Note: the PDK is modified. The flow below ran on IHP SG13G2 with a modified .lib file, in which the cells' delays, pin capacitances and power were randomly rescaled. The results are therefore not those of the original IHP SG13G2. The other PDK files (.lef, .gds, wire RC) are unchanged.

## src/rtl/key_pkg.sv

```systemverilog
// Shared defaults and helpers for the multi-channel key debouncer.
// Latency: n/a (constants and elaboration-time functions only).
// Backpressure: n/a.
package key_pkg;

  localparam int KEY_DEB_DEFAULT  = 20000;
  localparam int KEY_LONG_DEFAULT = 1000000;
  localparam int KEY_SYNC_DEFAULT = 2;

  // Width of a counter that must hold values 0..n-1; never narrower than 1 bit.
  function automatic int key_cnt_w(input int n);
    return (n < 2) ? 1 : $clog2(n);
  endfunction

endpackage

```

## src/rtl/key_debounce_ch.sv

```systemverilog
// One debounced key channel: synchroniser, restarting stability counter, press/release pulses, optional long-press.
// Latency: clean edge on key -> key_state/pulse SYNC_STAGES+DEB_CYCLES cycles later; key_long LONG_CYCLES after press.
// Backpressure: none; pulses are fire-and-forget, 1 cycle wide.
// Ports: clk, rst (sync, active-high), key (async raw pin, 1 = pressed),
//        key_state (debounced level), key_press / key_release / key_long (1-cycle pulses).
// Macro KEY_LONG_PRESS_EN enables the hold counter; without it key_long is constant 0.
module key_debounce_ch
  import key_pkg::*;
#(
  parameter int DEB_CYCLES  = KEY_DEB_DEFAULT,
  parameter int SYNC_STAGES = KEY_SYNC_DEFAULT,
  parameter int LONG_CYCLES = KEY_LONG_DEFAULT
) (
  input  logic clk,
  input  logic rst,
  input  logic key,
  output logic key_state,
  output logic key_press,
  output logic key_release,
  output logic key_long
);

  localparam int              CW       = key_cnt_w(DEB_CYCLES);
  localparam logic [CW-1:0]   CNT_LAST = CW'(DEB_CYCLES - 1);

  // Elaboration-time parameter sanity checks.
  if (DEB_CYCLES < 2) begin : g_bad_deb
    $error("key_debounce_ch: DEB_CYCLES must be >= 2");
  end
  if (SYNC_STAGES < 2) begin : g_bad_sync
    $error("key_debounce_ch: SYNC_STAGES must be >= 2");
  end
  if (LONG_CYCLES <= DEB_CYCLES) begin : g_bad_long
    $error("key_debounce_ch: LONG_CYCLES must exceed DEB_CYCLES");
  end

  logic [SYNC_STAGES-1:0] sync_q, sync_d;
  logic [CW-1:0]          cnt_q, cnt_d;
  logic                   state_q, state_d;
  logic                   press_q, press_d;
  logic                   release_q, release_d;
  logic                   ksync;

  always_comb begin
    sync_d    = {sync_q[SYNC_STAGES-2:0], key};
    ksync     = sync_q[SYNC_STAGES-1];
    cnt_d     = cnt_q;
    state_d   = state_q;
    // Any sample matching the current level restarts the window, so only
    // DEB_CYCLES consecutive disagreeing samples can flip the level.
    if (ksync == state_q) begin
      cnt_d = '0;
    end else if (cnt_q == CNT_LAST) begin
      state_d = ksync;
      cnt_d   = '0;
    end else begin
      cnt_d = cnt_q + 1'b1;
    end
    // Pulses are registered alongside state so they line up with key_state.
    press_d   = state_d & ~state_q;
    release_d = ~state_d & state_q;
  end

  always_ff @(posedge clk) begin
    if (rst) begin
      sync_q    <= '0;
      cnt_q     <= '0;
      state_q   <= 1'b0;
      press_q   <= 1'b0;
      release_q <= 1'b0;
    end else begin
      sync_q    <= sync_d;
      cnt_q     <= cnt_d;
      state_q   <= state_d;
      press_q   <= press_d;
      release_q <= release_d;
    end
  end

  assign key_state   = state_q;
  assign key_press   = press_q;
  assign key_release = release_q;

`ifdef KEY_LONG_PRESS_EN
  localparam int            HW       = key_cnt_w(LONG_CYCLES + 1);
  localparam logic [HW-1:0] HOLD_MAX = HW'(LONG_CYCLES);

  logic [HW-1:0] hold_q, hold_d;
  logic          long_q, long_d;

  always_comb begin
    hold_d = hold_q;
    // Counts cycles spent pressed; saturates so only one pulse per press.
    if (!state_q) begin
      hold_d = '0;
    end else if (hold_q != HOLD_MAX) begin
      hold_d = hold_q + 1'b1;
    end
    long_d = (hold_d == HOLD_MAX) && (hold_q != HOLD_MAX);
  end

  always_ff @(posedge clk) begin
    if (rst) begin
      hold_q <= '0;
      long_q <= 1'b0;
    end else begin
      hold_q <= hold_d;
      long_q <= long_d;
    end
  end

  assign key_long = long_q;
`else
  assign key_long = 1'b0;
`endif

endmodule

```

## src/rtl/key_debounce_multi.sv

```systemverilog
// N-channel push-button debouncer: replicates key_debounce_ch per key pin.
// Latency: SYNC_STAGES+DEB_CYCLES cycles from a clean pin edge to key_state/press/release.
// Backpressure: none; outputs are level plus 1-cycle pulses.
// Ports: clk, rst (sync, active-high), key[N_KEYS] raw pins;
//        key_state, key_press, key_release, key_long [N_KEYS] per-channel outputs.
// Macro KEY_LONG_PRESS_EN enables key_long; otherwise key_long is all zeros.
module key_debounce_multi
  import key_pkg::*;
#(
  parameter int N_KEYS      = 4,
  parameter int DEB_CYCLES  = KEY_DEB_DEFAULT,
  parameter int SYNC_STAGES = KEY_SYNC_DEFAULT,
  parameter int LONG_CYCLES = KEY_LONG_DEFAULT
) (
  input  logic              clk,
  input  logic              rst,
  input  logic [N_KEYS-1:0] key,
  output logic [N_KEYS-1:0] key_state,
  output logic [N_KEYS-1:0] key_press,
  output logic [N_KEYS-1:0] key_release,
  output logic [N_KEYS-1:0] key_long
);

  for (genvar i = 0; i < N_KEYS; i++) begin : g_ch
    key_debounce_ch #(
      .DEB_CYCLES  (DEB_CYCLES),
      .SYNC_STAGES (SYNC_STAGES),
      .LONG_CYCLES (LONG_CYCLES)
    ) u_ch (
      .clk         (clk),
      .rst         (rst),
      .key         (key[i]),
      .key_state   (key_state[i]),
      .key_press   (key_press[i]),
      .key_release (key_release[i]),
      .key_long    (key_long[i])
    );
  end

endmodule

```

## config.mk

```make
export PLATFORM = ihp-sg13g2
export DESIGN_NAME = key_debounce_multi
export DESIGN_NICKNAME = d
export VERILOG_FILES = /design/src/rtl/key_pkg.sv /design/src/rtl/key_debounce_ch.sv /design/src/rtl/key_debounce_multi.sv
export SDC_FILE = /design/constraint.sdc
export NUM_CORES = 1
export LEC_CHECK = 0
export ABC_AREA = 1
export BUFFER_PORTS_ARGS = -buffer_cell sg13g2_buf_4
export CELL_PAD_IN_SITES_DETAIL_PLACEMENT = 1
export CELL_PAD_IN_SITES_GLOBAL_PLACEMENT = 2
export CORE_MARGIN = 24
export CORE_UTILIZATION = 43
export DETAILED_ROUTE_END_ITERATION = 10
export GPL_TIMING_DRIVEN = 0
export LIB_FILES = /design/modified/sg13g2_stdcell_typ_1p20V_25C.lib
export MAX_ROUTING_LAYER = Metal4
export PLACE_DENSITY_LB_ADDON = 0.15
export SYNTH_ARGS = -nofsm -noshare
export SYNTH_HDL_FRONTEND = slang
export SYNTH_SLANG_ARGS = --single-unit
```

## constraint.sdc

```tcl
create_clock -name clk -period 4.7 [get_ports clk]
set_clock_uncertainty 0.05 [all_clocks]
set_input_delay 0.235 -clock clk [delete_from_list [all_inputs] [get_ports clk]]
set_output_delay 0.235 -clock clk [all_outputs]
set_load 0.005 [all_outputs]
```

## ihp-sg13g2_excerpts/config.mk

```make
# Excerpt of ihp-sg13g2/config.mk
# A value set with ?= is a default, which the design's own settings replace.
export DONT_USE_CELLS += \
sg13g2_lgcp_1 \
sg13g2_sighold \
sg13g2_slgcp_1 \
sg13g2_dfrbp_2
export MIN_ROUTING_LAYER    ?= Metal2
export MAX_ROUTING_LAYER    ?= Metal5
```

## ihp-sg13g2_excerpts/tech.lef

```lef
# Excerpt of ihp-sg13g2/lef/sg13g2_tech.lef
LAYER Metal2
  TYPE ROUTING ;
  DIRECTION VERTICAL ;
  PITCH 0.48 ;
  WIDTH 0.20 ;
END Metal2
LAYER Metal3
  TYPE ROUTING ;
  DIRECTION HORIZONTAL ;
  PITCH 0.42 ;
  WIDTH 0.20 ;
END Metal3
LAYER Metal4
  TYPE ROUTING ;
  DIRECTION VERTICAL ;
  PITCH 0.48 ;
  WIDTH 0.20 ;
END Metal4
LAYER Metal5
  TYPE ROUTING ;
  DIRECTION HORIZONTAL ;
  PITCH 0.42 ;
  WIDTH 0.20 ;
END Metal5
# Excerpt of ihp-sg13g2/lef/sg13g2_stdcell.lef
SITE CoreSite
  CLASS CORE ;
  SIZE 0.48 BY 3.78 ;
END CoreSite
```

## ihp-sg13g2_excerpts/setRC.tcl

```tcl
# Excerpt of ihp-sg13g2/setRC.tcl
# Resistance in kohm and capacitance in pF, per um of wire. Final timing uses extracted values instead.
set_layer_rc -layer Metal2 -resistance 2.53519E-03 -capacitance 1.69121E-04
set_layer_rc -layer Metal3 -resistance 1.54329E-03 -capacitance 1.82832E-04
set_layer_rc -layer Metal4 -resistance 6.31424E-04 -capacitance 1.66454E-04
set_layer_rc -layer Metal5 -resistance 6.84051E-04 -capacitance 8.57431E-05
set_wire_rc -signal -resistance 2.07259E-03 -capacitance 1.73072E-04
set_wire_rc -clock -resistance 2.48603E-03 -capacitance 1.44812E-04
```

## ihp-sg13g2_excerpts/modified/cells.lib

```liberty
/* Modified .lib (not the original IHP SG13G2 values) */
/* Excerpt of the modified library that the flow read. Cells: for some kinds of gate, the type with
   the most instances after synthesis (run 1). Some cells of the worst setup path after synthesis
   (run 1) are included. Delay tables are given for some arcs of that path, cut to the rows and
   columns near its slews and loads. Further tables are examples, with their first few index points
   only. Other cells, attributes and tables are omitted. */
/* /design/modified/sg13g2_stdcell_typ_1p20V_25C.lib (modified) */
library (sg13g2_stdcell_typ_1p20V_25C) {
  delay_model : table_lookup;
  capacitive_load_unit (1,pf);
  leakage_power_unit : "1pW";
  time_unit : "1ns";
  voltage_unit : "1V";
  nom_voltage : 1.2;
  power_lut_template (POWER_7x7ds1) {
    variable_1 : input_transition_time;
    variable_2 : total_output_net_capacitance;
  }
  lu_table_template (TIMING_DELAY_7x7ds1) {
    variable_1 : input_net_transition;
    variable_2 : total_output_net_capacitance;
  }
  power_lut_template (passive_POWER_7x1ds1) {
    variable_1 : input_transition_time;
  }
  cell (sg13g2_a21oi_1) {
    area : 9.072;
    cell_leakage_power : 101.885;
    pin (Y) {
      direction : "output";
      function : "!((A1*A2)+B1)";
      max_capacitance : 0.3;
      timing () {
        related_pin : "A1";
        timing_sense : negative_unate;
        timing_type : combinational;
        cell_rise (TIMING_DELAY_7x7ds1) {
          index_1 ("0.0186, 0.0966");
          index_2 ("0.001, 0.0234, 0.039");
          values ( \
            "0.0530085, 0.201934, 0.303672", \
            "0.082092, 0.238613, 0.340829" \
          );
        }
      }
    }
    pin (A1) {
      direction : "input";
      capacitance : 0.0030742;
      rise_capacitance : 0.00304564;
      fall_capacitance : 0.00310276;
    }
    pin (A2) {
      direction : "input";
      capacitance : 0.00311048;
      rise_capacitance : 0.00315774;
      fall_capacitance : 0.00306322;
    }
    pin (B1) {
      direction : "input";
      capacitance : 0.00293586;
      rise_capacitance : 0.00300778;
      fall_capacitance : 0.00286395;
    }
  }
  cell (sg13g2_and2_1) {
    area : 9.072;
    cell_leakage_power : 137.61;
    pin (X) {
      direction : "output";
      function : "(A*B)";
      max_capacitance : 0.3;
      timing () {
        related_pin : "A";
        timing_sense : positive_unate;
        timing_type : combinational;
        cell_rise (TIMING_DELAY_7x7ds1) {
          index_1 ("0.0186, 0.0966");
          index_2 ("0.001, 0.0234");
          values ( \
            "0.0749162, 0.152643", \
            "0.111291, 0.190117" \
          );
        }
      }
    }
    pin (A) {
      direction : "input";
      capacitance : 0.00203405;
      rise_capacitance : 0.0020355;
      fall_capacitance : 0.00203259;
    }
    pin (B) {
      direction : "input";
      capacitance : 0.0020289;
      rise_capacitance : 0.0020716;
      fall_capacitance : 0.00198619;
    }
  }
  cell (sg13g2_buf_1) {
    area : 7.2576;
    cell_leakage_power : 127.968;
    pin (X) {
      direction : "output";
      function : "A";
      max_capacitance : 0.3;
      timing () {
        related_pin : "A";
        timing_sense : positive_unate;
        timing_type : combinational;
        cell_rise (TIMING_DELAY_7x7ds1) {
          index_1 ("0.0186, 0.0966");
          index_2 ("0.001, 0.0234, 0.039");
          values ( \
            "0.0959227, 0.222558, 0.30666", \
            "0.16014, 0.28801, 0.372249" \
          );
        }
      }
    }
    pin (A) {
      direction : "input";
      capacitance : 0.00160701;
      rise_capacitance : 0.00162784;
      fall_capacitance : 0.00158618;
    }
  }
  cell (sg13g2_dfrbpq_1) {
    area : 48.9888;
    cell_leakage_power : 724.933;
    pin (Q) {
      direction : "output";
      function : "IQ";
      max_capacitance : 0.3;
      timing () {
        related_pin : "CLK";
        timing_sense : non_unate;
        timing_type : rising_edge;
        cell_rise (TIMING_DELAY_7x7ds1) {
          index_1 ("0.0186, 0.0966");
          index_2 ("0.001, 0.0234");
          values ( \
            "0.184448, 0.261436", \
            "0.228782, 0.306448" \
          );
        }
      }
    }
    pin (CLK) {
      direction : "input";
      capacitance : 0.00193878;
      rise_capacitance : 0.00207854;
      fall_capacitance : 0.00177571;
      internal_power () {
        rise_power (passive_POWER_7x1ds1) {
          index_1 ("0.0186, 0.0966");
          values ( \
            "0.0177853, 0.0171634" \
          );
        }
      }
    }
    pin (D) {
      direction : "input";
      capacitance : 0.000993734;
      rise_capacitance : 0.000986671;
      fall_capacitance : 0.0010008;
    }
    pin (RESET_B) {
      direction : "input";
      capacitance : 0.00356066;
      rise_capacitance : 0.00356761;
      fall_capacitance : 0.00355487;
    }
    ff (IQ,IQN) {
      clear : "RESET_B'";
      clocked_on : "CLK";
      next_state : "D";
    }
  }
  cell (sg13g2_inv_1) {
    area : 5.4432;
    cell_leakage_power : 60.4831;
    pin (Y) {
      direction : "output";
      function : "!(A)";
      max_capacitance : 0.3;
      internal_power () {
        related_pin : "A";
        rise_power (POWER_7x7ds1) {
          index_1 ("0.0186, 0.0966, 0.174");
          index_2 ("0.001, 0.0234, 0.039");
          values ( \
            "0.00144245, 0.0018549, 0.00184923", \
            "0.00144202, 0.00162531, 0.00169813", \
            "0.00161633, 0.00157239, 0.00161639" \
          );
        }
      }
    }
    pin (A) {
      direction : "input";
      capacitance : 0.00223661;
      rise_capacitance : 0.00227698;
      fall_capacitance : 0.00219625;
    }
  }
  cell (sg13g2_inv_4) {
    area : 10.8864;
    pin (Y) {
      direction : "output";
      function : "!(A)";
      max_capacitance : 1.2;
      timing () {
        related_pin : "A";
        timing_sense : negative_unate;
        timing_type : combinational;
        cell_rise (TIMING_DELAY_7x7ds1) {
          index_1 ("0.0186, 0.0966");
          index_2 ("0.001, 0.0936, 0.156");
          values ( \
            "0.0232269, 0.117329, 0.177664", \
            "0.0431817, 0.176285, 0.238955" \
          );
        }
      }
    }
    pin (A) {
      direction : "input";
      capacitance : 0.00875246;
      rise_capacitance : 0.00890939;
      fall_capacitance : 0.00859544;
    }
  }
  cell (sg13g2_nand2_1) {
    area : 7.2576;
    cell_leakage_power : 88.5577;
    pin (Y) {
      direction : "output";
      function : "!(A*B)";
      max_capacitance : 0.3;
      internal_power () {
        related_pin : "B";
        rise_power (POWER_7x7ds1) {
          index_1 ("0.0186, 0.0966");
          index_2 ("0.001, 0.0234");
          values ( \
            "0.00212915, 0.00229019", \
            "0.00196264, 0.0021416" \
          );
        }
      }
    }
    pin (A) {
      direction : "input";
      capacitance : 0.00193357;
      rise_capacitance : 0.00196152;
      fall_capacitance : 0.00190563;
    }
    pin (B) {
      direction : "input";
      capacitance : 0.00199534;
      rise_capacitance : 0.00207434;
      fall_capacitance : 0.00191633;
    }
  }
  cell (sg13g2_nand2_2) {
    area : 10.8864;
    pin (Y) {
      direction : "output";
      function : "!(A*B)";
      max_capacitance : 0.6;
      timing () {
        related_pin : "A";
        timing_sense : negative_unate;
        timing_type : combinational;
        cell_fall (TIMING_DELAY_7x7ds1) {
          index_1 ("0.0186, 0.0966, 0.174");
          index_2 ("0.001, 0.0468, 0.078");
          values ( \
            "0.0408057, 0.188876, 0.286628", \
            "0.0715364, 0.249731, 0.348671", \
            "0.0888753, 0.302589, 0.407599" \
          );
        }
      }
    }
    pin (A) {
      direction : "input";
      capacitance : 0.00374639;
      rise_capacitance : 0.00380843;
      fall_capacitance : 0.00368435;
    }
    pin (B) {
      direction : "input";
      capacitance : 0.0038278;
      rise_capacitance : 0.00398805;
      fall_capacitance : 0.00366755;
    }
  }
  cell (sg13g2_nand3_1) {
    area : 9.072;
    pin (Y) {
      direction : "output";
      function : "!(A*B*C)";
      max_capacitance : 0.3;
      timing () {
        related_pin : "A";
        timing_sense : negative_unate;
        timing_type : combinational;
        cell_fall (TIMING_DELAY_7x7ds1) {
          index_1 ("0.0186, 0.0966, 0.174");
          index_2 ("0.001, 0.0234");
          values ( \
            "0.0645765, 0.264957", \
            "0.102048, 0.319109", \
            "0.125881, 0.370924" \
          );
        }
      }
    }
    pin (A) {
      direction : "input";
      capacitance : 0.00192945;
      rise_capacitance : 0.00195355;
      fall_capacitance : 0.00190535;
    }
    pin (B) {
      direction : "input";
      capacitance : 0.00201636;
      rise_capacitance : 0.00208699;
      fall_capacitance : 0.00194573;
    }
    pin (C) {
      direction : "input";
      capacitance : 0.00199604;
      rise_capacitance : 0.00207717;
      fall_capacitance : 0.00191492;
    }
  }
  cell (sg13g2_nor2_1) {
    area : 7.2576;
    cell_leakage_power : 135.165;
    pin (Y) {
      direction : "output";
      function : "!(A+B)";
      max_capacitance : 0.3;
    }
    pin (A) {
      direction : "input";
      capacitance : 0.0022501;
      rise_capacitance : 0.00222901;
      fall_capacitance : 0.00227119;
    }
    pin (B) {
      direction : "input";
      capacitance : 0.0021601;
      rise_capacitance : 0.00221465;
      fall_capacitance : 0.00210555;
    }
  }
  cell (sg13g2_nor2_2) {
    area : 10.8864;
    pin (Y) {
      direction : "output";
      function : "!(A+B)";
      max_capacitance : 0.3;
      timing () {
        related_pin : "B";
        timing_sense : negative_unate;
        timing_type : combinational;
        cell_rise (TIMING_DELAY_7x7ds1) {
          index_1 ("0.0186, 0.0966, 0.174, 0.3294");
          index_2 ("0.001, 0.0234, 0.039");
          values ( \
            "0.0615006, 0.196648, 0.28705", \
            "0.102138, 0.263819, 0.356251", \
            "0.123049, 0.319994, 0.420602", \
            "0.152049, 0.405894, 0.52804" \
          );
        }
      }
    }
    pin (A) {
      direction : "input";
      capacitance : 0.00429446;
      rise_capacitance : 0.00426062;
      fall_capacitance : 0.00432829;
    }
    pin (B) {
      direction : "input";
      capacitance : 0.0041472;
      rise_capacitance : 0.00425583;
      fall_capacitance : 0.00403856;
    }
  }
  cell (sg13g2_nor2b_2) {
    area : 12.7008;
    pin (Y) {
      direction : "output";
      function : "!(A+!B_N)";
      max_capacitance : 0.6;
      timing () {
        related_pin : "B_N";
        timing_sense : positive_unate;
        timing_type : combinational;
        cell_fall (TIMING_DELAY_7x7ds1) {
          index_1 ("0.0186, 0.0966");
          index_2 ("0.001, 0.0468");
          values ( \
            "0.138698, 0.256958", \
            "0.211543, 0.331882" \
          );
        }
      }
    }
    pin (A) {
      direction : "input";
      capacitance : 0.00419702;
      rise_capacitance : 0.00431271;
      fall_capacitance : 0.00408134;
    }
    pin (B_N) {
      direction : "input";
      capacitance : 0.00198355;
      rise_capacitance : 0.00201651;
      fall_capacitance : 0.00195058;
    }
  }
  cell (sg13g2_o21ai_1) {
    area : 9.072;
    cell_leakage_power : 151.968;
    pin (Y) {
      direction : "output";
      function : "!((A1+A2)*B1)";
      max_capacitance : 0.3;
      timing () {
        related_pin : "A1";
        timing_sense : negative_unate;
        timing_type : combinational;
        cell_rise (TIMING_DELAY_7x7ds1) {
          index_1 ("0.0186, 0.0966, 0.174");
          index_2 ("0.001, 0.0234");
          values ( \
            "0.104273, 0.348858", \
            "0.148743, 0.39941", \
            "0.177659, 0.442673" \
          );
        }
      }
    }
    pin (A1) {
      direction : "input";
      capacitance : 0.0032704;
      rise_capacitance : 0.00336025;
      fall_capacitance : 0.00318055;
    }
    pin (A2) {
      direction : "input";
      capacitance : 0.00324038;
      rise_capacitance : 0.00342171;
      fall_capacitance : 0.00305905;
    }
    pin (B1) {
      direction : "input";
      capacitance : 0.00311334;
      rise_capacitance : 0.00320063;
      fall_capacitance : 0.00302605;
    }
  }
  cell (sg13g2_tiehi) {
    area : 7.2576;
    cell_leakage_power : 64.4534;
    pin (L_HI) {
      direction : "output";
      function : "1";
    }
  }
  cell (sg13g2_xor2_1) {
    area : 14.5152;
    cell_leakage_power : 173.728;
    pin (X) {
      direction : "output";
      function : "(A^B)";
      max_capacitance : 0.3;
      timing () {
        related_pin : "A";
        timing_sense : non_unate;
        timing_type : combinational;
        cell_rise (TIMING_DELAY_7x7ds1) {
          index_1 ("0.0186, 0.0966, 0.174");
          index_2 ("0.001, 0.0234");
          values ( \
            "0.0839785, 0.272654", \
            "0.124896, 0.319987", \
            "0.149935, 0.359831" \
          );
        }
      }
    }
    pin (A) {
      direction : "input";
      capacitance : 0.00390678;
      rise_capacitance : 0.00395328;
      fall_capacitance : 0.00386028;
    }
    pin (B) {
      direction : "input";
      capacitance : 0.00349221;
      rise_capacitance : 0.0035474;
      fall_capacitance : 0.00343703;
    }
  }
}
```

Results with the modified .lib:
**After elaboration in Yosys (flattened, before gate mapping)**

Index checks and enable logic that the tools add are counted.

- Flip-flop bits (word level): 80

- Add/subtract/negate cells: 4
- Equality and inequality tests: 8
- Multiplexer cells: 8
- Bitwise operators: 16
- Reduce and logical (&&, ||, !) cells: 4

Operator list:

| operator | count |
|---|---|
| adder 15 x 1 -> 15 bit, second input constant | 4 |
| equality test 15 bit, second input constant | 4 |
| OR reduction 3 bit | 4 |
| AND 1 bit | 8 |
| 2-to-1 mux 1 bit | 8 |
| NOT 1 bit | 8 |
| equality test 1 bit | 4 |

**Logic depth before layout (Yosys ltp)**

Gate-level depths: netlist (run 1).

- Depth in word-level cells: 5
- Mapped depth: 13
- Depth with buffers taken out: 13

**Modules after synthesis**

Synthesis (run 1) repeated with hierarchy kept, for this count alone.

- Cell total of the unflattened synthesis: 420
- Area, all modules: 6749.6 um2

By module, submodules not included:

| module | times used | cells an instance | area an instance (um2) | sequential area each (um2) |
|---|---|---|---|---|
| key_debounce_ch | 4 | 105 | 1687.4 | 979.8 |

**Worst setup path after synthesis (run 1)**

No wires, ideal clock.

- Kind: reg-to-reg
- Start: reg g_ch[0].u_ch.cnt_q[0]
- End: reg g_ch[0].u_ch.cnt_q[12]
- Arrival time: 1652 ps
- Required time: 4496 ps
- Setup slack: 2843 ps
- Stages on the path, launching flop included: 11
- Buffers on the path: 0
- Clock period less this slack: 1857 ps
- Cell sequence: dfrbpq_1 -> nand2_2 -> nor2_2 -> nand4_1 -> nor2_2 -> nand3_1 -> nor2_2 -> nand2_2 -> inv_4 -> nand2_2 -> nor2b_2

- Longest elaborated chain between the ends: 2
- Elaborated cells on any way between the ends: 3
- Those cells by class: add/sub (1); eq/ne (1); reduce/logical (1)

Ends and longest elaborated chain:

| item | line | source |
|---|---|---|
| from (decl) | key_debounce_ch.sv:38 | `logic [CW-1:0] cnt_q, cnt_d;` |
| from (signal assigned) | key_debounce_ch.sv:73 | `cnt_q <= cnt_d;` |
| branches (longest 2 deep; another with adder 15 x 1 -> 15 bit) | - |  |

Parallel ways; which one is timed is not known.
A chain may end at the register's enable or synchronous reset.

**Worst setup path in the final report (run 1)**

- Start: reg g_ch[1].u_ch.cnt_q[1]
- End: reg g_ch[1].u_ch.cnt_q[13]

- Longest elaborated chain between the ends: 2
- Elaborated cells on any way between the ends: 3
- Those cells by class: add/sub (1); eq/ne (1); reduce/logical (1)

Ends and longest elaborated chain:

| item | line |
|---|---|
| from (decl) | key_debounce_ch.sv:38 |
| from (signal assigned) | key_debounce_ch.sv:73 |
| branches (longest 2 deep; another with adder 15 x 1 -> 15 bit) | - |

Parallel ways; which one is timed is not known.

**Use of the excerpt's cells after synthesis (run 1)**

Cells by type:

| library cell | count | area (um2) |
|---|---|---|
| inv_1 | 104 | 566.1 |
| dfrbpq_1 | 80 | 3919.1 |
| nand2_1 | 46 | 333.8 |
| nor2_1 | 38 | 275.8 |
| nand3_1 | 26 | 235.9 |
| a21oi_1 | 20 | 181.4 |
| buf_1 | 18 | 130.6 |
| o21ai_1 | 16 | 145.2 |
| nor2_2 | 7 | 76.2 |
| and2_1 | 6 | 54.4 |
| nand2_2 | 5 | 54.4 |
| xor2_1 | 2 | 29.0 |
| nor2b_2 | 2 | 25.4 |
| inv_4 | 1 | 10.9 |
| tiehi | 1 | 7.3 |
| other types (11) | 77 | 780.2 |
| all cells | 449 | 6825.8 |

**Worst setup path after synthesis (run 1), arc by arc**

No wires, ideal clock.

- Kind: reg-to-reg
- Clock arrival at the launching flip-flop: 0.0000 ns

Arcs:

| library cell | arc | transitions | input slew (ns) | fanout | load capacitance (pF) | arc delay (ns) |
|---|---|---|---|---|---|---|
| dfrbpq_1 | CLK -> Q | rise -> rise | 0.0000 | 2 | 0.0063 | 0.1919 |
| nand2_2 | B -> Y | rise -> fall | 0.0441 | 3 | 0.0079 | 0.0837 |
| nor2_2 | B -> Y | fall -> rise | 0.0582 | 4 | 0.0096 | 0.1392 |
| nand4_1 | A -> Y | rise -> fall | 0.1259 | 3 | 0.0090 | 0.2340 |
| nor2_2 | B -> Y | fall -> rise | 0.2158 | 4 | 0.0076 | 0.1939 |
| nand3_1 | A -> Y | rise -> fall | 0.1617 | 3 | 0.0083 | 0.2009 |
| nor2_2 | B -> Y | fall -> rise | 0.1665 | 3 | 0.0095 | 0.1941 |
| nand2_2 | A -> Y | rise -> fall | 0.1609 | 1 | 0.0086 | 0.1204 |
| inv_4 | A -> Y | fall -> rise | 0.0901 | 5 | 0.0134 | 0.0588 |
| nand2_2 | A -> Y | rise -> fall | 0.0470 | 2 | 0.0050 | 0.0661 |
| nor2b_2 | B_N -> Y | fall -> fall | 0.0513 | 1 | 0.0010 | 0.1693 |

- Arrival time: 1.6522 ns
- Required time: 4.4955 ns
- Setup slack: 2.8432 ns

Results with the modified .lib:
==> flow_summary.json, run 1 <==
{
  "result_of_the_run": "finished with violations",
  "failed_checks": "max-fanout violations",
  "hold_wc_startpoint": "g_ch[2].u_ch.sync_q[0]",
  "yosysWarningCount": 1,
  "power.clock.fraction": 0.269,
  "synth_top_area_frac": 0.574,
  "crit_path_start_kind": "flip-flop",
  "post_synth_and_or_nand_nor_area_fraction": 0.264,
  "yosys.area_share.xor_xnor": 0.00425,
  "die_w_um": 174,
  "grtUsageTotal": 0.0664,
  "final-setup-viol-count": 0,
  "gp_congestion": 0.599,
  "r2r_start": "g_ch[1].u_ch.cnt_q[1]",
  "rr_worst_depth": 11,
  "cellInternalPower_mw": 1.90,
  "rsz0062_at_grt": "no",
  "whs_endpoint": "g_ch[2].u_ch.sync_q[1]",
  "whs_ns": 0.277,
  "postCtsSetupRepairBufs": 0,
  "synthTopCellsByArea": "sg13g2_dfrbpq_1, sg13g2_inv_1, sg13g2_nand2_1, sg13g2_nand4_1, sg13g2_nor2_1",
  "final-instance-count-excl-fill": 571,
  "post-route-worst-setup-slack_ns": 2.32,
  "floorplan.tapcells": 0,
  "synthDistinctLibCells": 26,
  "final_hold_viol_count": 0,
  "routed_wire_per_std_cell_um": 17.6,
  "num-fill-cells": 1051,
  "final_min_period_over_clock_period": 0.507,
  "post_synth.cell_area_avg_um2": 15.2,
  "finalMaxSlewViolations": 0,
  "grt_antenna_before_repair": 0,
  "dominant_combinational_cell_family_by_area_after_synthesis": "simple AND/OR/NAND/NOR gates",
  "cp_data_required_time_ns": 5.14,
  "grt_start_max_net_pins": 17,
  "dp.cells": 549,
  "fmax_mhz": 420,
  "seqPwrFrac": 0.720,
  "grt_pass1_vias": 3130,
  "crit_path_max_fanout": 4,
  "period_minus_slack_ns": 2.38,
  "place_hpwl_mm": 7.89,
  "area_growth_pct": 19.3,
  "detail_route.drc_violations": 0,
  "min_delay_path_depth": 2,
  "tritoncts_num_sinks": 80,
  "drt_iter0_markers": 92,
  "arrival_ns": 2.82,
  "die-height_um": 174,
  "p_comb_frac": 0.011,
  "total_switching_power_mw": 0.145,
  "crit-reg2reg-capture": "g_ch[1].u_ch.cnt_q[13]",
  "setup_crit_end_kind": "flip-flop",
  "ant_nets": 0,
  "slew-limit-headroom": 0.758,
  "share_of_total_power_consumed_by_net_switching": 0.0708,
  "max_cap_violation_count": 0,
  "clk_latency_ns": 0.63,
  "vdd.ir_drop.worst_v": 0.00412,
  "post-place-ws_ns": 2.33,
  "detail_route.vias_per_cell": 4.96,
  "synth-compound-area-share": 0.0497,
  "power_density_nw_per_um2": 251,
  "row_count": 32,
  "critPathKind": "reg -> reg",
  "leakage_power_total_nw": 480,
  "core_area_um2": 15200,
  "gate_count_post_synth": 449,
  "dr_total_vias": 2833,
  "reg2reg_setup_slack_ns": 2.32,
  "fanout_violations": 1,
  "cts_tree": "built",
  "drtPass1Iterations": 4,
  "die-area_um2": 30300,
  "n_antenna_cell": 0,
  "top_level_ports": 22,
  "post_route_cells_drive_above_1_share": 0.0876,
  "worstMarginPinSlew_ns": 0.606,
  "grt-ovfl-total": 0,
  "fin_nets": 579,
  "htree_num_levels": 4,
  "synth_sequential_area_ratio": 0.574,
  "postSynthRegisterBits": 80,
  "synthDominantAreaCellType": "sg13g2_dfrbpq_1",
  "clock_pin_slew_of_the_registers_on_the_worst_case_setup_and_hold_paths_ns": 0.07,
  "clk_root_buffer_cell": "sg13g2_buf_4",
  "cts_buffers": 17,
  "yosys-mux-area-fraction": 0,
  "floorplan.initialDensity": 0.449,
  "totalNegativeSetupSlack_ns": 0,
  "clock_tree.buffer_depth": 2,
  "numPortBuffers": 16,
  "hold_class": "reg -> reg",
  "routed_wirelength_mm": 10.0,
  "fin_util": 0.535,
  "synth_area_um2": 6830,
  "grt_pass1_wl_mm": 17.5
}
==> sequential cells by signal, indices dropped and copies added (netlist names) <==
name	count
g_ch.u_ch.cnt_q	60
g_ch.u_ch.key_press	4
g_ch.u_ch.key_release	4
g_ch.u_ch.key_state	4
g_ch.u_ch.sync_q	8
==> cells in the mapped netlist (all sizes together) <==
library cell  number
nor2              45
nand2b            10
inv              107
a21oi             20
and2               6
a21o               1
nand4             27
and3               1
nand2             51
nor3              19
dfrbpq            80
xor2               2
and4               1
buf               18
nor2b              6
tielo              1
nand3             26
tiehi              1
o21ai             16
nor4               8
nand3b             3
==> power by group through the flow <==
stage | clock [mW] | combinational (mW) | sequential (mW)
floorplan | 0 | 0.0120 | 1.50
global placement | 0 | 0.0170 | 1.51
detailed placement | 0 | 0.0177 | 1.51
CTS | 0.568 | 0.0216 | 1.47
global route | 0.596 | 0.0267 | 1.47
finish | 0.551 | 0.0227 | 1.47
==> cells by family (layout without fill, tap and decap cells) <==
group | Yosys count | after routing
and+or+nand+nor | 203 | 203
AOI/OAI and AO/OA | 37 | 37
other | 2 | 84
buffers and inverters | 125 | 165
DFF | 80 | 80
xor gates and xnor gates | 2 | 2
==> routing by layer <==
layer / track usage / wire length (um) / vias to the layer above
Metal1: - / - / 1628
Metal2: 0.124 / 5870 / 1190
Metal3: 0.0735 / 4100 / 15
Metal4: 0 / 56 / 0
Metal5: - / 0 / -
==> area by class of cell <==
class / instances / area (um^2) / share of cell area
flip-flops and latches: 80 / 3920 / 0.481
multi-input cells: 242 / 2170 / 0.267
tie cells: 84 / 610 / 0.0749
inverters: 107 / 591 / 0.0727
clock buffers: 17 / 392 / 0.0481
repair buffers: 23 / 328 / 0.0403
plain buffers: 18 / 131 / 0.0160
==> cells in the final DEF (no fill, tap or decap), types with 16 or more instances in the layout <==
cell,Yosys,routed
sg13g2_buf_1,18,20
sg13g2_inv_1,104,104
sg13g2_tiehi,1,80
sg13g2_nand2_1,46,46
sg13g2_buf_4,0,17
sg13g2_nand3_1,26,26
sg13g2_nor2_1,38,38
sg13g2_buf_8,0,16
sg13g2_a21oi_1,20,20
sg13g2_nor3_1,19,19
sg13g2_nand4_1,27,27
sg13g2_dfrbpq_1,80,80
sg13g2_o21ai_1,16,16
==> worst max-delay path by stage <==
stage,depth (start not counted),slack [ns],end,from
2_1_floorplan,10,2.84,g_ch[0].u_ch.cnt_q[12],g_ch[0].u_ch.cnt_q[0]
3_3_place_gp,11,2.48,g_ch[0].u_ch.cnt_q[14],g_ch[0].u_ch.cnt_q[0]
3_5_place_dp,11,2.33,g_ch[1].u_ch.cnt_q[13],g_ch[1].u_ch.cnt_q[1]
4_1_cts,11,2.28,g_ch[1].u_ch.cnt_q[13],g_ch[1].u_ch.cnt_q[1]
5_1_grt,11,1.88,g_ch[1].u_ch.cnt_q[13],g_ch[1].u_ch.cnt_q[1]
6_report,11,2.32,g_ch[1].u_ch.cnt_q[13],g_ch[1].u_ch.cnt_q[1]
==> critical path, cell delays in order (launching register included) <==
cell	delay (ns)
sg13g2_dfrbpq_1	0.24
sg13g2_nand2_1	0.12
sg13g2_nor2_1	0.31
sg13g2_nand4_1	0.33
sg13g2_inv_1	0.13
sg13g2_nand4_1	0.23
sg13g2_inv_1	0.13
sg13g2_nand4_1	0.22
sg13g2_inv_1	0.14
sg13g2_nand2_1	0.13
sg13g2_a21oi_1	0.10
sg13g2_and2_1	0.12
==> repair_timing <==
action / in CTS / in global routing
resized for setup: 0 / 0
endpoints found under the hold margin: 5 / 0
endpoints found under the setup margin: 0 / 0
hold buffers: 5 / 0
==> through the flow <==
stage               total power [mW]  cell area, um^2
CTS                             2.06             8140
global route                    2.09             8140
global placement                1.52             7650
finish                          2.05             8140
floorplan                       1.52             7420
detailed placement              1.52             7670
Power figures use the tool's default switching activity.
==> run 2: changes to the inputs <==
CORE_UTILIZATION = 40   (was 43)
clock period = 2.4 ns   (was 4.7 ns; I/O delays follow)
Results with the modified .lib:
==> flow_summary.json, run 2 (synthesis gave the netlist of run 1 again) <==
{
  "grt_pass1_wl_mm": 17.5,
  "routed_wirelength_mm": 10.6,
  "critPathKind": "reg -> reg",
  "die-height_um": 179,
  "dr_total_vias": 2952,
  "r2r_start": "g_ch[0].u_ch.cnt_q[1]",
  "crit_path_max_fanout": 5,
  "leakage_power_total_nw": 529,
  "die_w_um": 179,
  "detail_route.drc_violations": 0,
  "final-setup-viol-count": 0,
  "wl_metal2_mm": 6.22,
  "layout.cells.most_common": "sg13g2_inv_1",
  "cts_tree": "built",
  "gp_congestion": 0.562,
  "numPortBuffers": 16,
  "result_of_the_run": "finished with violations",
  "post_route_cells_drive_above_1_share": 0.102,
  "total_switching_power_mw": 0.288,
  "htree_num_levels": 4,
  "reg2reg_setup_slack_ns": 0.15,
  "floorplan.tapcells": 0,
  "cp_data_required_time_ns": 2.84,
  "seqPwrFrac": 0.719,
  "p_comb_frac": 0.011,
  "largest_register_ffs": 60,
  "hold_wc_startpoint": "g_ch[0].u_ch.sync_q[0]",
  "clock_tree.buffer_depth": 2,
  "row_count": 33,
  "clk_latency_ns": 0.62,
  "finalMaxSlewViolations": 0,
  "detail_route.vias_per_cell": 4.93,
  "top_level_ports": 22,
  "hold_class": "reg -> reg",
  "worstMarginPinSlew_ns": 0.514,
  "vdd.ir_drop.worst_v": 0.00580,
  "fin_nets": 607,
  "power_density_nw_per_um2": 479,
  "grtUsageTotal": 0.0655,
  "tritoncts_num_sinks": 80,
  "drt_iter0_markers": 105,
  "final_hold_viol_count": 0,
  "cellInternalPower_mw": 3.72,
  "clock_pin_slew_of_the_registers_on_the_worst_case_setup_and_hold_paths_ns": 0.07,
  "cts_buffers": 17,
  "setup_crit_end_kind": "flip-flop",
  "drtPass1Iterations": 4,
  "arrival_ns": 2.69,
  "routed_wire_per_std_cell_um": 17.6,
  "final_min_period_over_clock_period": 0.937,
  "ant_nets": 0,
  "share_of_total_power_consumed_by_net_switching": 0.0719,
  "route.metal3.wl_mm": 4.27,
  "grt_antenna_before_repair": 0,
  "place_hpwl_mm": 7.88,
  "max_cap_violation_count": 0,
  "period_minus_slack_ns": 2.25,
  "report.power.total_mw": 4.01,
  "rsz0062_at_grt": "yes",
  "final_cell_mix": "sg13g2_inv_1, sg13g2_dfrbpq_1, sg13g2_tiehi, sg13g2_buf_1, sg13g2_nand2_1",
  "grt-ovfl-total": 0,
  "clk_root_buffer_cell": "sg13g2_buf_4",
  "area_growth_pct": 22.9,
  "critPathLaunch": "g_ch[0].u_ch.cnt_q[1]",
  "max_flop_register": "g_ch.u_ch.cnt_q",
  "fanout_violations": 1,
  "core_area_um2": 16300,
  "n_antenna_cell": 0,
  "failed_checks": "max-fanout violations",
  "power.clock.fraction": 0.270,
  "whs_ns": 0.274,
  "floorplan.initialDensity": 0.419,
  "slew-limit-headroom": 0.795,
  "metal4WireLength_um": 81,
  "crit_path_start_kind": "flip-flop",
  "reg_top3": "g_ch.u_ch.cnt_q (60), g_ch.u_ch.sync_q (8)",
  "grt_pass1_vias": 3207,
  "grt_start_max_net_pins": 17,
  "fmax_mhz": 444,
  "die-area_um2": 31900
}
[run 2: final cells by class]
class / count / area [um^2]
plain buffers: 18 / 131
flip-flops and latches: 80 / 3920
fillers: 1180 / 7900
tie cells: 84 / 610
clock buffers: 17 / 392
inverters: 107 / 591
repair buffers: 51 / 533
multi-input cells: 242 / 2210
[run 2: metrics by stage]
step | TNS [ns] | cells | utilization | cell area, um^2 | setup WS, ns
floorplan | 0 | 531 | - | 7420 | 0.543
global placement | 0 | 547 | 0.470 | 7650 | 0.165
detailed placement | 0 | 549 | 0.471 | 7670 | 0.0994
CTS | 0 | 571 | 0.500 | 8140 | 0.0616
global route | -0.659 | 599 | 0.515 | 8390 | -0.158
finish | 0 | 599 | 0.515 | 8390 | 0.150
[run 2: routing by layer]
layer | part of all wire | track usage | vias to the layer above
Metal5 | 0 | - | -
Metal3 | 0.40 | 0.0749 | 16
Metal1 | - | - | 1690
Metal4 | 0.0077 | 0 | 0
Metal2 | 0.59 | 0.119 | 1246
[run 2: final timing paths]
path                            endpoint  depth (start not counted)
setup / recovery  g_ch[0].u_ch.cnt_q[14]                         11
setup reg to reg  g_ch[0].u_ch.cnt_q[14]                         11
hold reg to reg   g_ch[0].u_ch.sync_q[1]                          2
hold / removal    g_ch[0].u_ch.sync_q[1]                          2
[run 2: timing repair]
item | in CTS | in global routing
gates resized for setup | 0 | 11
hold buffers | 5 | 0
hold endpoints to repair | 6 | 0
endpoints found under the setup margin | 0 | 24
setup buffers | 0 | 28
[run 2: power groups by stage]
stage               combinational, mW  clock (mW)  sequential, mW
CTS                            0.0424        1.12            2.88
floorplan                      0.0234           0            2.95
detailed placement             0.0349           0            2.95
global route                   0.0530        1.18            2.88
finish                         0.0447        1.08            2.89
global placement               0.0333           0            2.95
[run 2: worst max-delay path: stages (launching register included)]
cell	delay, ns
sg13g2_dfrbpq_1	0.23
sg13g2_nand2_2	0.08
sg13g2_nor2_2	0.19
sg13g2_nand4_1	0.31
sg13g2_nor2_2	0.27
sg13g2_nand3_1	0.25
sg13g2_nor2_2	0.22
sg13g2_nand2_2	0.13
sg13g2_inv_4	0.06
sg13g2_nand3_1	0.13
sg13g2_nand2_1	0.09
sg13g2_a21oi_1	0.08
==> run 3: changes to the inputs <==
CORE_ASPECT_RATIO = 0.6   (was unset)
Results with the modified .lib:
==> flow_summary.json, run 3 (synthesis gave the netlist of run 1 again) <==
{
  "critPathKind": "reg -> reg",
  "fin_util": 0.529,
  "clk_latency_ns": 0.54,
  "grt_start_max_net_pins": 17,
  "htree_num_levels": 4,
  "cts_buffers": 17,
  "crit_path_start_kind": "flip-flop",
  "post_route_cells_drive_above_1_share": 0.110,
  "max_flop_register": "g_ch.u_ch.cnt_q",
  "cts_tree": "built",
  "vdd.ir_drop.worst_v": 0.00551,
  "largest_register_ffs": 60,
  "die-height_um": 149,
  "slew-limit-headroom": 0.792,
  "final_min_period_over_clock_period": 0.953,
  "ant_nets": 0,
  "finalMaxSlewViolations": 0,
  "gp_congestion": 0.578,
  "fin_nets": 608,
  "routed_wire_per_std_cell_um": 19.0,
  "clock_pin_slew_of_the_registers_on_the_worst_case_setup_and_hold_paths_ns": 0.06,
  "clock_tree.buffer_depth": 2,
  "wl_metal2_mm": 6.33,
  "row_count": 26,
  "route.metal3.wl_mm": 4.89,
  "cp_data_required_time_ns": 2.73,
  "floorplan.initialDensity": 0.412,
  "totalNegativeSetupSlack_ns": 0,
  "die_w_um": 217,
  "grt_pass1_wl_mm": 18.7,
  "core_area_um2": 16600,
  "rsz0062_at_grt": "yes",
  "fmax_mhz": 437,
  "clk_root_buffer_cell": "sg13g2_buf_8",
  "drt_iter0_markers": 100,
  "arrival_ns": 2.62,
  "leakage_power_total_nw": 540,
  "final-setup-viol-count": 0,
  "grt-ovfl-total": 0,
  "n_antenna_cell": 0,
  "detail_route.drc_violations": 0,
  "numPortBuffers": 16,
  "routed_wirelength_mm": 11.4,
  "period_minus_slack_ns": 2.29,
  "failed_checks": "max-fanout violations",
  "dr_total_vias": 2976,
  "grt_antenna_before_repair": 0,
  "reg_top3": "g_ch.u_ch.cnt_q (60), g_ch.u_ch.sync_q (8)",
  "setup_crit_end_kind": "flip-flop",
  "crit_path_max_fanout": 4,
  "fanout_violations": 1,
  "grt_pass1_vias": 3235,
  "grtUsageTotal": 0.0685,
  "final_hold_viol_count": 0,
  "power_density_nw_per_um2": 557,
  "drtPass1Iterations": 4,
  "final_cell_mix": "sg13g2_inv_1, sg13g2_tiehi, sg13g2_dfrbpq_1, sg13g2_buf_1, sg13g2_nand2_1",
  "worstMarginPinSlew_ns": 0.521,
  "result_of_the_run": "finished with violations",
  "area_growth_pct": 28.4,
  "top_level_ports": 22,
  "detail_route.vias_per_cell": 4.96,
  "place_hpwl_mm": 8.46,
  "metal4WireLength_um": 153,
  "layout.cells.most_common": "sg13g2_inv_1",
  "max_cap_violation_count": 0,
  "hold_class": "reg -> reg",
  "tritoncts_num_sinks": 80,
  "floorplan.tapcells": 0,
  "die-area_um2": 32300
}
-- run 3: metrics by stage --
| step | cells | hold WS, ns | instance area, um^2 | setup slack [ns] | power [mW] |
|---|---|---|---|---|---|
| 6_report | 600 | 0.283 | 8760 | 0.112 | 4.89 |
| 5_1_grt | 600 | 0.297 | 8760 | -0.189 | 4.98 |
| 4_1_cts | 572 | 0.287 | 8510 | 0.0440 | 4.91 |
| 3_5_place_dp | 549 | 0.269 | 7670 | 0.0104 | 2.98 |
| 3_3_place_gp | 547 | 0.254 | 7650 | 0.145 | 2.98 |
| 2_1_floorplan | 531 | 0.180 | 7420 | 0.543 | 2.97 |
-- run 3: area by class of cell --
type                    count  area (um^2)
flip-flops and latches     80         3920
inverters                 107          595
tie cells                  84          610
multi-input cells         242         2210
fillers                  1146         7790
repair buffers             52          546
plain buffers              18          131
clock buffers              17          749
-- run 3: worst max-delay path, cell delays in order, from the launching register on --
cell	delay, ns
sg13g2_dfrbpq_1	0.23
sg13g2_nand2_2	0.10
sg13g2_nor2_2	0.17
sg13g2_nand3_1	0.26
sg13g2_inv_2	0.10
sg13g2_nand2_2	0.10
sg13g2_nor2b_2	0.15
sg13g2_nand3_1	0.24
sg13g2_nor2_2	0.26
sg13g2_buf_1	0.23
sg13g2_o21ai_1	0.12
sg13g2_nor2b_1	0.13
-- run 3: routing by layer --
metal	up-vias	track usage	part of all wire
Metal1	1689	-	-
Metal3	22	0.0786	0.43
Metal4	0	0	0.013
Metal2	1265	0.124	0.56
Metal5	-	-	0
-- run 3: worst paths after layout --
path / start / endpoint / slack [ns] / depth (start not counted)
setup reg to reg: g_ch[2].u_ch.cnt_q[1] / g_ch[2].u_ch.cnt_q[10] / 0.11 / 11
setup / recovery: g_ch[2].u_ch.cnt_q[1] / g_ch[2].u_ch.cnt_q[10] / 0.11 / 11
hold / removal: g_ch[0].u_ch.sync_q[0] / g_ch[0].u_ch.sync_q[1] / 0.28 / 2
hold reg to reg: g_ch[0].u_ch.sync_q[0] / g_ch[0].u_ch.sync_q[1] / 0.28 / 2
-- run 3: timing repair --
action,CTS,global route
setup endpoints to repair,1,37
hold buffers,5,0
pin swaps,1,19
setup buffers,1,28
endpoints found under the hold margin,5,0
gates resized for setup,0,17
-- run 3: where the power goes --
part           total (mW)  internal, mW  switching (mW)
sequential           2.89          2.89         0.00220
clock                1.94          1.62           0.322
combinational      0.0459        0.0205          0.0254
